File: config.mk
export PLATFORM = ihp-sg13g2
export DESIGN_NAME = lru_button_front
export DESIGN_NICKNAME = d
export VERILOG_FILES = /design/src/rtl/lru_button_front.sv
export SDC_FILE = /design/constraint.sdc
export NUM_CORES = 1
export LEC_CHECK = 0
export ABC_AREA = 1
export BUFFER_PORTS_ARGS = -buffer_cell sg13g2_buf_2
export CORE_MARGIN = 20
export CORE_UTILIZATION = 52
export CTS_CLUSTER_DIAMETER = 60
export DETAILED_ROUTE_END_ITERATION = 8
export HOLD_SLACK_MARGIN = 0.03
export PLACE_DENSITY = 0.78
export RECOVER_POWER = 25
export SLEW_MARGIN = 5
export SYNTH_ARGS = -nofsm -noshare
export SYNTH_HDL_FRONTEND = slang
export SYNTH_SLANG_ARGS = --single-unit
export TNS_END_PERCENT = 20
File: constraint.sdc
create_clock -name clk -period 0.9 [get_ports clk]
set_input_delay 0.045 -clock clk [delete_from_list [all_inputs] [get_ports clk]]
set_output_delay 0.045 -clock clk [all_outputs]
set_load 0.03 [all_outputs]
File: src/rtl/lru_button_front.sv
// lru_button_front: input stage for the 4-entry LRU block.
//
// Each of four raw push-button levels is synchronised, then debounced on
// timer ticks. Every accepted 0->1 transition of a debounced level becomes
// exactly one access request. Outstanding requests are issued one at a
// time, lowest index first.
//
// Handshake: req_valid/req_id are registered. Once req_valid is high,
// req_valid and req_id hold until the cycle in which req_ready is also high.
// That cycle is the transfer. req_ready is ignored while req_valid is low.
//
// Ports:
//   clk        system clock, rising edge
//   rst        asynchronous active-high reset
//   tick       one-cycle debounce sample strobe
//   b1..b4     raw asynchronous button levels
//   d1..d4     debounced button levels (register outputs)
//   req_valid  request offered
//   req_id     offered entry, 0=b1 .. 3=b4
//   req_ready  consumer accepts the offered request
//   overrun    sticky: a press arrived while its entry was already pending
module lru_button_front #(
  parameter int SYNC_STAGES    = 2,
  parameter int DEBOUNCE_TICKS = 3,
  parameter int CNT_W          = 4
) (
  input  logic       clk,
  input  logic       rst,
  input  logic       tick,
  input  logic       b1,
  input  logic       b2,
  input  logic       b3,
  input  logic       b4,
  output logic       d1,
  output logic       d2,
  output logic       d3,
  output logic       d4,
  output logic       req_valid,
  output logic [1:0] req_id,
  input  logic       req_ready,
  output logic       overrun
);

  typedef enum logic {
    IDLE  = 1'b0,
    OFFER = 1'b1
  } state_t;

  // Count value at which the next differing tick accepts the new level.
  localparam logic [CNT_W-1:0] TICKS_LAST = CNT_W'(DEBOUNCE_TICKS - 1);

  state_t                 state, state_next;
  logic [3:0]             sync_q [SYNC_STAGES];
  logic [3:0]             s;
  logic [3:0][CNT_W-1:0]  cnt_q, cnt_next;
  logic [3:0]             d_q, d_next;
  logic [3:0]             rise;
  logic [3:0]             pending, pending_next;
  logic [3:0]             pop;
  logic                   valid_next;
  logic [1:0]             id_next;

  assign s = sync_q[SYNC_STAGES-1];

  // Synchroniser chains, all four buttons side by side.
  always_ff @(posedge clk or posedge rst) begin
    if (rst) begin
      for (int k = 0; k < SYNC_STAGES; k++) sync_q[k] <= '0;
    end else begin
      sync_q[0] <= {b4, b3, b2, b1};
      for (int k = 1; k < SYNC_STAGES; k++) sync_q[k] <= sync_q[k-1];
    end
  end

  // Debounce: a differing level must be seen on DEBOUNCE_TICKS consecutive
  // ticks; any tick that sees agreement restarts the count.
  always_comb begin
    d_next   = d_q;
    cnt_next = cnt_q;
    if (tick) begin
      for (int i = 0; i < 4; i++) begin
        if (s[i] == d_q[i]) begin
          cnt_next[i] = '0;
        end else if (cnt_q[i] == TICKS_LAST) begin
          d_next[i]   = s[i];
          cnt_next[i] = '0;
        end else begin
          cnt_next[i] = cnt_q[i] + 1'b1;
        end
      end
    end
  end

  // Taken from the next-state value so the pending bit sets on the same
  // edge that the debounced level rises.
  assign rise = d_next & ~d_q;

  function automatic logic [1:0] lowest(input logic [3:0] v);
    lowest = 2'd0;
    for (int i = 3; i >= 0; i--) begin
      if (v[i]) lowest = 2'(i);
    end
  endfunction

  // Arbiter. Only bits already registered in pending are eligible, so a
  // press arriving on the same edge waits at least one cycle.
  always_comb begin
    state_next = state;
    valid_next = req_valid;
    id_next    = req_id;
    pop        = 4'b0000;
    case (state)
      IDLE: begin
        if (pending != 4'b0000) begin
          id_next    = lowest(pending);
          pop        = 4'b0001 << lowest(pending);
          valid_next = 1'b1;
          state_next = OFFER;
        end
      end
      OFFER: begin
        if (req_ready) begin
          if (pending != 4'b0000) begin
            id_next = lowest(pending);
            pop     = 4'b0001 << lowest(pending);
          end else begin
            valid_next = 1'b0;
            state_next = IDLE;
          end
        end
      end
      default: begin
        valid_next = 1'b0;
        state_next = IDLE;
      end
    endcase
  end

  // Set wins over pop when both hit the same bit on one edge.
  assign pending_next = (pending & ~pop) | rise;

  always_ff @(posedge clk or posedge rst) begin
    if (rst) begin
      state     <= IDLE;
      cnt_q     <= '0;
      d_q       <= '0;
      pending   <= '0;
      req_valid <= 1'b0;
      req_id    <= 2'd0;
      overrun   <= 1'b0;
    end else begin
      state     <= state_next;
      cnt_q     <= cnt_next;
      d_q       <= d_next;
      pending   <= pending_next;
      req_valid <= valid_next;
      req_id    <= id_next;
      // An entry already in the offer slot is not pending, so a new press
      // for it is queued rather than flagged.
      if ((rise & pending) != 4'b0000) overrun <= 1'b1;
    end
  end

  assign d1 = d_q[0];
  assign d2 = d_q[1];
  assign d3 = d_q[2];
  assign d4 = d_q[3];

endmodule

==> results of run 1 <==
## worst paths after layout
kind | depth (start not counted) | from | endpoint
hold / removal | 3 | req_ready | pending[0]$_DFF_PP0_
min in group asynchronous | 2 | rst | s[0]$_DFF_PP0_
setup / recovery | 4 | cnt_q[0]$_DFFE_PP0P_ | cnt_q[1]$_DFFE_PP0P_
hold reg to reg | 0 | sync_q[7]$_DFF_PP0_ | s[3]$_DFF_PP0_
max in group asynchronous | 3 | rst | req_id[1]$_DFFE_PP0P_
setup reg to reg | 4 | cnt_q[0]$_DFFE_PP0P_ | cnt_q[1]$_DFFE_PP0P_
## synth_stat cells (all sizes together)
cell type / number
nand3: 6
inv: 25
buf: 2
nor3: 12
nand4: 2
xor2: 4
nand2: 30
a21oi: 1
o21ai: 18
dfrbpq: 37
a22oi: 4
nand2b: 1
nor2: 31
nor2b: 2
a21o: 1
## through the flow
| step | instance area [um^2] | utilization, % | hold slack, ps | worst slack (ps) | instances |
|---|---|---|---|---|---|
| 6_report | 3340 | 61.3 | 76.6 | 110 | 212 |
| 5_1_grt | 3340 | 61.3 | 67.4 | 3.92 | 212 |
| 4_1_cts | 3340 | 61.3 | 70.6 | 103 | 212 |
| 3_5_place_dp | 3130 | 57.4 | 136 | 73.0 | 196 |
| 3_3_place_gp | 3130 | 57.4 | 136 | 124 | 196 |
| 2_1_floorplan | 3030 | - | 77.2 | 4.07 | 176 |
## final cells by class
type,count,share of cell area (%)
sequential,37,54.3
multi-input combinational,112,29.3
timing repair buffer,26,7.55
inverter,25,4.45
clock buffer,9,3.91
clock inverter,3,0.489
## timing repair
| action | in CTS | in global routing |
|---|---|---|
| setup buffers | 0 | 0 |
| hold endpoints to repair | 4 | 0 |
| hold buffers | 4 | 0 |
## registers in the layout, summed over array words and instances (netlist names)
register	count
cnt_q	16
d_q	4
overrun	1
pending	4
req_id	2
req_valid	1
s	4
state	1
sync_q	4
## worst register-to-register path: cells and delay by family, from the launching register on
| kind | cells | stage delay [ps] |
|---|---|---|
| compound gates | 1 | 90 |
| flops | 1 | 200 |
| simple gates | 3 | 380 |
## power breakdown
| group | switching [mW] | internal [mW] |
|---|---|---|
| sequential | 0.221 | 2.92 |
| combinational | 0.677 | 0.415 |
| clock | 0.357 | 0.376 |
| total | 1.26 | 3.72 |
## cell families (layout without fill, tap and decap cells)
group | after synthesis | count (layout)
xor+xnor | 4 | 4
flops | 37 | 37
compound gates | 24 | 24
buf+inv | 27 | 63
simple gates | 84 | 84
## layer usage
layer	vias up	GRT usage, %	part of all wire [%]
Metal5	-	0	0
Metal1	663	-	-
Metal2	553	12.3	54
Metal4	0	0.0697	2.3
Metal3	29	7.32	43
==> flow_summary.json, run 1 <==
{
  "outcome": "completed",
  "clockBufferDepth": 2,
  "chipHeight_um": 116,
  "tapCellCount": 0,
  "clock_latency_ps": 220,
  "buffer_ports.inserted": 15,
  "finalWeightedCongestion": 0.510,
  "power-per-cell-area_mw_per_mm2": 1490,
  "slowest_delay_ps": 200,
  "cp_cell_sequence": "nor3_1 > nand2_1 > o21ai_1 > nor3_1",
  "num-nets-final": 219,
  "hold_path.class": "input port to register",
  "drcViolationCount": 0,
  "route.layer.metal2.wl_um": 2240,
  "rsz0062_at_grt": "false",
  "post-synth-top-area-fraction_pct": 59.8,
  "critPathMostFrequentCell": "sg13g2_nor3_1",
  "start_kind": "register",
  "floorplan.io_pins": 16,
  "layout.cells.most_common": "sg13g2_dfrbpq_1",
  "ys_ff_latch": 37,
  "antenna_cells_inserted": 0,
  "most-common-layout-cells": "sg13g2_dfrbpq_1, sg13g2_nand2_1, sg13g2_inv_1, sg13g2_nor2_1, sg13g2_o21ai_1",
  "metal3_length_um": 1780,
  "max_clk_rate_mhz": 1270,
  "core-area_mm2": 0.00545,
  "crit_family": "simple AND/OR/NAND/NOR gates",
  "drive_gt1_share_pct": 16.0,
  "yosysTopAreaCell": "sg13g2_dfrbpq_1",
  "vias_per_cell": 5.87,
  "worst_slew_margin_rel_pct": 90.9,
  "drt_first_pass_iters": 4,
  "detailedPlacementHpwl_um": 3200,
  "final.setup.tns_ps": 0,
  "synth-xor-area-share_pct": 1.92,
  "report.final.slew_viol_count": 0,
  "timing.final.hold_violations": 0,
  "cp-end-kind": "register",
  "synthMuxAreaShare_pct": 0,
  "metal4_length_um": 95,
  "ys_seq_area_share_pct": 59.8,
  "grt_antenna_before_repair": 0,
  "grt_pass1_vias": 1311,
  "synth.area.top_cells": "sg13g2_dfrbpq_1, sg13g2_nand2_1, sg13g2_nor2_1",
  "die_area_mm2": 0.0135,
  "area_growth_pct": 10.2,
  "timing.reg2reg.setup_slack_ps": 110,
  "cts_tree": "built",
  "overflow_left_after_global_routing": 0,
  "max_slew.worst_pin.slew_ps": 228,
  "critPathRequiredTime_ps": 1000,
  "grt_start_max_net_pins": 9,
  "grt_usage_pct": 4.77,
  "ctsResizeCount": 0,
  "number_of_filler_cells_placed_in_the_layout": 288,
  "routed_wire_length_per_instance_um": 19.4,
  "starting_drt_drc_count": 74,
  "total_leakage_power_nw": 148,
  "maximum_level_of_the_cts_h_tree": 3,
  "finalWirelength_um": 4120,
  "num_vias": 1245,
  "vdd_drop_max_uv": 6120,
  "period_share_pct": 87.8,
  "critical_path_peak_fanout": 3,
  "yosys.cell_types.count": 20,
  "std_cell_rows": 19,
  "clock-root-buffer": "sg13g2_buf_4",
  "critical_path_class": "register to register",
  "postRouteAntennaNets": 0,
  "footprint_of_the_multi_input_gates_um2": 980,
  "seqCellArea_mm2": 0.00181,
  "drv_fanout": 0,
  "fin_skew_ps": 5.25,
  "maxCapViolCount": 0,
  "clock_sinks": 37,
  "synthesis.yosys.warnings": 1,
  "die-width_um": 116,
  "final-setup-viol-count": 0,
  "arrival_ps": 890,
  "synth_fp_nets": 184,
  "wire_length_of_the_first_global_routing_pass_um": 7320,
  "crit_path_top_delay_cell": "sg13g2_dfrbpq_1",
  "mapped_area_mm2": 0.00303,
  "post_synth.cell_area_avg_um2": 17.2,
  "main_combinational_cell_family_by_area_after_synthesis": "simple AND/OR/NAND/NOR gates",
  "period_minus_slack_ps": 790,
  "cts_buffers": 9,
  "compound_cell_area_share_of_the_yosys_netlist_pct": 7.54,
  "syn_inst": 176,
  "start_util_pct": 55.7,
  "design_power_total_mw": 4.97,
  "synth_simple_gate_area_share_pct": 22.9,
  "worst_setup_hold_path_clk_slew_ps": 40,
  "path_buf_inv": 0
}
Power figures use the tool's default switching activity.
==> run 2, diff against run 1 <==
- GPL_TIMING_DRIVEN: not set -> 0
==> flow_summary.json, run 2 (synthesis gave the netlist of run 1 again) <==
{
  "critical_path_peak_fanout": 8,
  "detailedPlacementHpwl_um": 3370,
  "start_kind": "input port",
  "grt_antenna_before_repair": 0,
  "num_vias": 1249,
  "internal_power_mw": 3.73,
  "finalWeightedCongestion": 0.511,
  "post-cts-setup-buffer-count": 0,
  "cts_buffers": 9,
  "period_minus_slack_ps": 826,
  "max_clk_rate_mhz": 1210,
  "maxCapViolCount": 0,
  "drcViolationCount": 0,
  "grt_pass1_vias": 1237,
  "clockBufferDepth": 2,
  "largest-register": "cnt_q",
  "power.share.combinational_pct": 22.2,
  "outcome": "completed",
  "tapCellCount": 0,
  "antenna_cells_inserted": 0,
  "drv_fanout": 0,
  "cp-end-kind": "register",
  "grt_start_max_net_pins": 9,
  "grt_usage_pct": 4.71,
  "floorplan.io_pins": 16,
  "postRouteAntennaNets": 0,
  "placement.cell_area_mm2": 0.00322,
  "overflow_left_after_global_routing": 0,
  "power_switching_share_pct": 25.3,
  "area_growth_pct": 13.7,
  "finalWirelength_um": 4330,
  "rsz0062_at_grt": "false",
  "clock_sinks": 37,
  "wire_length_of_the_first_global_routing_pass_um": 7140,
  "die_area_mm2": 0.0135,
  "die-width_um": 116,
  "power-per-cell-area_mw_per_mm2": 1450,
  "postLayoutCoreUtil_pct": 63.3,
  "clock_latency_ps": 220,
  "chipHeight_um": 116,
  "layout.cells.non_filler": 215,
  "worst_slew_margin_rel_pct": 91.1,
  "clock-root-buffer": "sg13g2_buf_4",
  "arrival_ps": 930,
  "core-area_mm2": 0.00545,
  "critPathRequiredTime_ps": 1010,
  "num-nets-final": 222,
  "routed_wire_length_per_instance_um": 20.1,
  "report.final.slew_viol_count": 0,
  "pwr-share-seq_pct": 63.2,
  "starting_drt_drc_count": 47,
  "vdd_drop_max_uv": 13500,
  "start_util_pct": 55.7,
  "layout.cells.most_common": "sg13g2_dfrbpq_1",
  "pre_cts_ws_ps": -237,
  "final-setup-viol-count": 0,
  "vias_per_cell": 5.81,
  "buffer_ports.inserted": 14,
  "switching_pwr_mw": 1.26,
  "number_of_filler_cells_placed_in_the_layout": 271,
  "cts_tree": "built",
  "drt_first_pass_iters": 4,
  "period_share_pct": 91.8,
  "final_area_mm2": 0.00345,
  "critical_path_class": "input port to register",
  "max_slew.worst_pin.slew_ps": 224,
  "worst_setup_hold_path_clk_slew_ps": 40,
  "fin_skew_ps": 2.56,
  "timing.final.hold_violations": 0,
  "clkPwrFrac_pct": 14.7,
  "maximum_level_of_the_cts_h_tree": 3,
  "largest_reg_flops": 16,
  "post-place-cells": 198,
  "hold_path.class": "input port to register",
  "std_cell_rows": 19,
  "total_leakage_power_nw": 147,
  "final_worst_path_setup_slack_ps": 73.8,
  "most-common-layout-cells": "sg13g2_dfrbpq_1, sg13g2_nand2_1, sg13g2_inv_1, sg13g2_nor2_1, sg13g2_o21ai_1",
  "drive_gt1_share_pct": 16.7
}
[run 2: cell types whose count changed in the layout (fill, tap and decap cells not counted)]
cell and change:
sg13g2_dlygate4sd3_1 +1, sg13g2_buf_16 +2
[run 2: power by group through the flow]
stage	registers (mW)	clock network, mW	logic, mW
after floorplan	3.25	0	0.693
after global placement	3.15	0	1.03
after detailed placement	3.18	0	1.10
after CTS	3.16	0.753	1.12
after global routing	3.19	0.823	1.23
final	3.16	0.733	1.11
[run 2: metal layers]
metal	wire [um]	track usage (%)	vias to the layer above
Metal1	-	-	668
Metal2	2390	12.6	555
Metal3	1850	6.95	26
Metal4	93	0	0
Metal5	0	0	-
[run 2: through the flow]
step / hold WS [ps] / setup TNS, ps / power, mW
CTS: 70.7 / 0 / 5.03
global route: 67.2 / 0 / 5.25
detailed placement: 136 / -2080 / 4.28
floorplan: 77.2 / 0 / 3.95
global placement: 136 / -9910 / 4.19
finish: 69.1 / 0 / 5.00
[run 2: area by class of cell]
cell class | count | area (um^2) | area share, %
sequential | 37 | 1810 | 52.6
multi-input combinational | 112 | 980 | 28.4
timing repair buffer | 27 | 269 | 7.79
inverter | 25 | 149 | 4.32
clock buffer | 9 | 131 | 3.79
buffer | 2 | 90.7 | 2.63
clock inverter | 3 | 16.3 | 0.474
[run 2: what timing repair did]
action	4_1_cts	5_1_grt
endpoints found under the hold margin	5	0
setup endpoints to repair	1	0
gates resized for setup	1	0
hold buffers	5	0
[run 2: path summary, 6_finish.rpt]
check | slack, ps | cells past startpoint | startpoint | end
setup reg to reg | 110 | 6 | cnt_q[9]$_DFFE_PP0P_ | overrun$_DFFE_PP0P_
hold / removal | 70 | 3 | req_ready | pending[0]$_DFF_PP0_
setup / recovery | 70 | 10 | tick | overrun$_DFFE_PP0P_
min in group asynchronous | 160 | 3 | rst | req_id[1]$_DFFE_PP0P_
hold reg to reg | 200 | 0 | sync_q[7]$_DFF_PP0_ | s[3]$_DFF_PP0_
max in group asynchronous | 240 | 5 | rst | cnt_q[10]$_DFFE_PP0P_
[run 2: critical path, cell delays in order]
cell and delay (ps):
sg13g2_buf_16 50, sg13g2_buf_2 140, sg13g2_inv_8 40, sg13g2_buf_16 70, sg13g2_buf_1 170, sg13g2_nor2_2 120
sg13g2_nand4_1 160, sg13g2_nand2_1 70, sg13g2_nor2b_1 40, sg13g2_nand2_1 30
==> run 3, diff against run 2 <==
- ABC_AREA: 1 -> not set
- PLACE_DENSITY: 0.78 -> 0.77
- RECOVER_POWER: 25 -> 50
==> flow_summary.json, run 3 <==
{
  "clock_latency_ps": 220,
  "largest_reg_flops": 16,
  "finalWeightedCongestion": 0.473,
  "period_minus_slack_ps": 872,
  "layout.cells.most_common": "sg13g2_dfrbpq_1",
  "finalWirelength_um": 4690,
  "maximum_level_of_the_cts_h_tree": 3,
  "post-synth-top-count-cell": "sg13g2_dfrbpq_1",
  "seqCellArea_mm2": 0.00182,
  "critical_path_class": "register to register",
  "grt_antenna_before_repair": 0,
  "total_leakage_power_nw": 146,
  "detailedPlacementHpwl_um": 3440,
  "worst_setup_hold_path_clk_slew_ps": 40,
  "yosys.cell_types.count": 26,
  "synth_fp_nets": 175,
  "area_growth_pct": 14.3,
  "floorplan.io_pins": 16,
  "routed_wire_length_per_instance_um": 22.5,
  "ys_seq_area_share_pct": 57.3,
  "clock_sinks": 37,
  "core-area_mm2": 0.00558,
  "max_slew.worst_pin.slew_ps": 239,
  "power-per-cell-area_mw_per_mm2": 1420,
  "die_area_mm2": 0.0139,
  "num-nets-final": 215,
  "std_cell_rows": 19,
  "postRouteAntennaNets": 0,
  "start_util_pct": 56.6,
  "num_vias": 1301,
  "fin_skew_ps": 4.75,
  "timing.final.hold_violations": 0,
  "maxCapViolCount": 0,
  "ys_ff_latch": 37,
  "die-width_um": 118,
  "grt_usage_pct": 4.99,
  "final-setup-viol-count": 0,
  "drt_first_pass_iters": 4,
  "crit_path_top_delay_cell": "sg13g2_nor4_2",
  "vdd_drop_max_uv": 5690,
  "tapCellCount": 0,
  "chipHeight_um": 118,
  "post_synth.cell_area_avg_um2": 18.9,
  "rsz0062_at_grt": "true",
  "overflow_left_after_global_routing": 0,
  "grt_pass1_vias": 1239,
  "clock-root-buffer": "sg13g2_buf_4",
  "drive_gt1_share_pct": 17.3,
  "timing.reg2reg.setup_slack_ps": 30,
  "arrival_ps": 980,
  "antenna_cells_inserted": 0,
  "start_kind": "register",
  "report.final.slew_viol_count": 0,
  "largest-register": "cnt_q",
  "critPathRequiredTime_ps": 1010,
  "max_clk_rate_mhz": 1150,
  "critical_path_peak_fanout": 5,
  "synthFlopType": "sg13g2_dfrbpq_1",
  "worst_slew_margin_rel_pct": 90.5,
  "grt_start_max_net_pins": 9,
  "cp-end-kind": "register",
  "post-synth-top-area-fraction_pct": 57.3,
  "hold_path.class": "input port to register",
  "buffer_ports.inserted": 14,
  "cts_tree": "built",
  "syn_inst": 167,
  "yosysTopAreaCell": "sg13g2_dfrbpq_1",
  "mapped_area_mm2": 0.00316,
  "synthesis.yosys.warnings": 1,
  "period_share_pct": 96.9,
  "starting_drt_drc_count": 108,
  "drv_fanout": 0,
  "most-common-layout-cells": "sg13g2_dfrbpq_1, sg13g2_o21ai_1, sg13g2_buf_1, sg13g2_nand2b_1",
  "synth.area.top_cells": "sg13g2_dfrbpq_1, sg13g2_o21ai_1, sg13g2_nand2b_1",
  "final.setup.tns_ps": 0,
  "clockBufferDepth": 2,
  "drcViolationCount": 0,
  "cp_cell_sequence": "nand2b_2 > nor4_2 > mux2_1",
  "outcome": "completed",
  "placement.cell_area_mm2": 0.00335,
  "post_synth_most_frequent_cells": "sg13g2_dfrbpq_1, sg13g2_o21ai_1, sg13g2_nand2b_1",
  "wire_length_of_the_first_global_routing_pass_um": 7520,
  "cts_buffers": 9,
  "footprint_of_the_multi_input_gates_mm2": 0.00126,
  "vias_per_cell": 6.25,
  "slowest_delay_ps": 240,
  "final_area_mm2": 0.00362,
  "number_of_filler_cells_placed_in_the_layout": 274
}
-- run 3: cell count changes after synthesis, moves of 7 or more --
cell             change
sg13g2_inv_1        -16
sg13g2_nor3_1        -7
sg13g2_nand2_1      -17
sg13g2_nor4_1        +7
sg13g2_nand2b_1     +13
sg13g2_nor2_1       -22
sg13g2_a21o_1        +7
-- run 3: critical path, delay by kind of cell (launching register included) --
| family | cells | cell delay, ps |
|---|---|---|
| muxes | 1 | 210 |
| and+or+nand+nor | 2 | 360 |
| DFF | 1 | 200 |
-- run 3: stage by stage --
| stage | worst slack, ps | cells | total power, mW | hold slack, ps | util [%] |
|---|---|---|---|---|---|
| after floorplan | 4.07 | 167 | 4.05 | 77.2 | - |
| after global placement | -272 | 181 | 4.33 | 136 | 58.9 |
| after detailed placement | -203 | 189 | 4.40 | 136 | 59.9 |
| after CTS | 8.24 | 205 | 5.14 | 57.9 | 63.7 |
| after global routing | -18.8 | 208 | 5.39 | 62.9 | 64.7 |
| final | 28.3 | 208 | 5.15 | 66.7 | 64.7 |
-- run 3: layout make-up --
cell class              count  area share [%]
clock buffers               9            3.61
flip-flops and latches     37            50.3
multi-input cells         118            34.9
clock inverters             3           0.452
repair buffers             29            7.38
plain buffers               3            1.91
inverters                   9            1.40
-- run 3: kinds of logic after synthesis --
group / Yosys count / share of synthesized area (%)
mux: 5 / 2.87
simple gates: 72 / 22.1
xor+xnor: 5 / 2.30
compound gates: 36 / 11.6
flops: 37 / 57.3
buf+inv: 12 / 3.79
-- run 3: path summary, 6_finish.rpt --
kind                                    endpoint  depth (start not counted)                 start
max                             d_q[0]$_DFF_PP0_                          3  cnt_q[2]$_DFFE_PP0P_
min                        req_valid$_DFFE_PP0P_                          3             req_ready
max reg2reg                     d_q[0]$_DFF_PP0_                          3  cnt_q[2]$_DFFE_PP0P_
min reg2reg                       s[1]$_DFF_PP0_                          0   sync_q[5]$_DFF_PP0_
max in group asynchronous   cnt_q[3]$_DFFE_PP0P_                          4                   rst
min in group asynchronous        state$_DFF_PP0_                          3                   rst
-- run 3: repair_timing --
item | CTS | global route
hold buffers | 4 | 0
hold endpoints to repair | 4 | 0
setup endpoints to repair | 0 | 7
setup buffers | 0 | 3
gates resized for setup | 0 | 8
-- run 3: where the power goes --
part,total [mW],switching (mW),internal [mW]
clock,0.733,0.357,0.375
sequential,3.20,0.308,2.89
combinational,1.22,0.632,0.586
total,5.15,1.30,3.85
-- run 3: layer usage --
layer   track usage, %  up-vias  wire (um)
Metal3            7.52       24       1990
Metal1               -      697          -
Metal4               0        0        154
Metal2            13.1      580       2540
Metal5               0        -          0
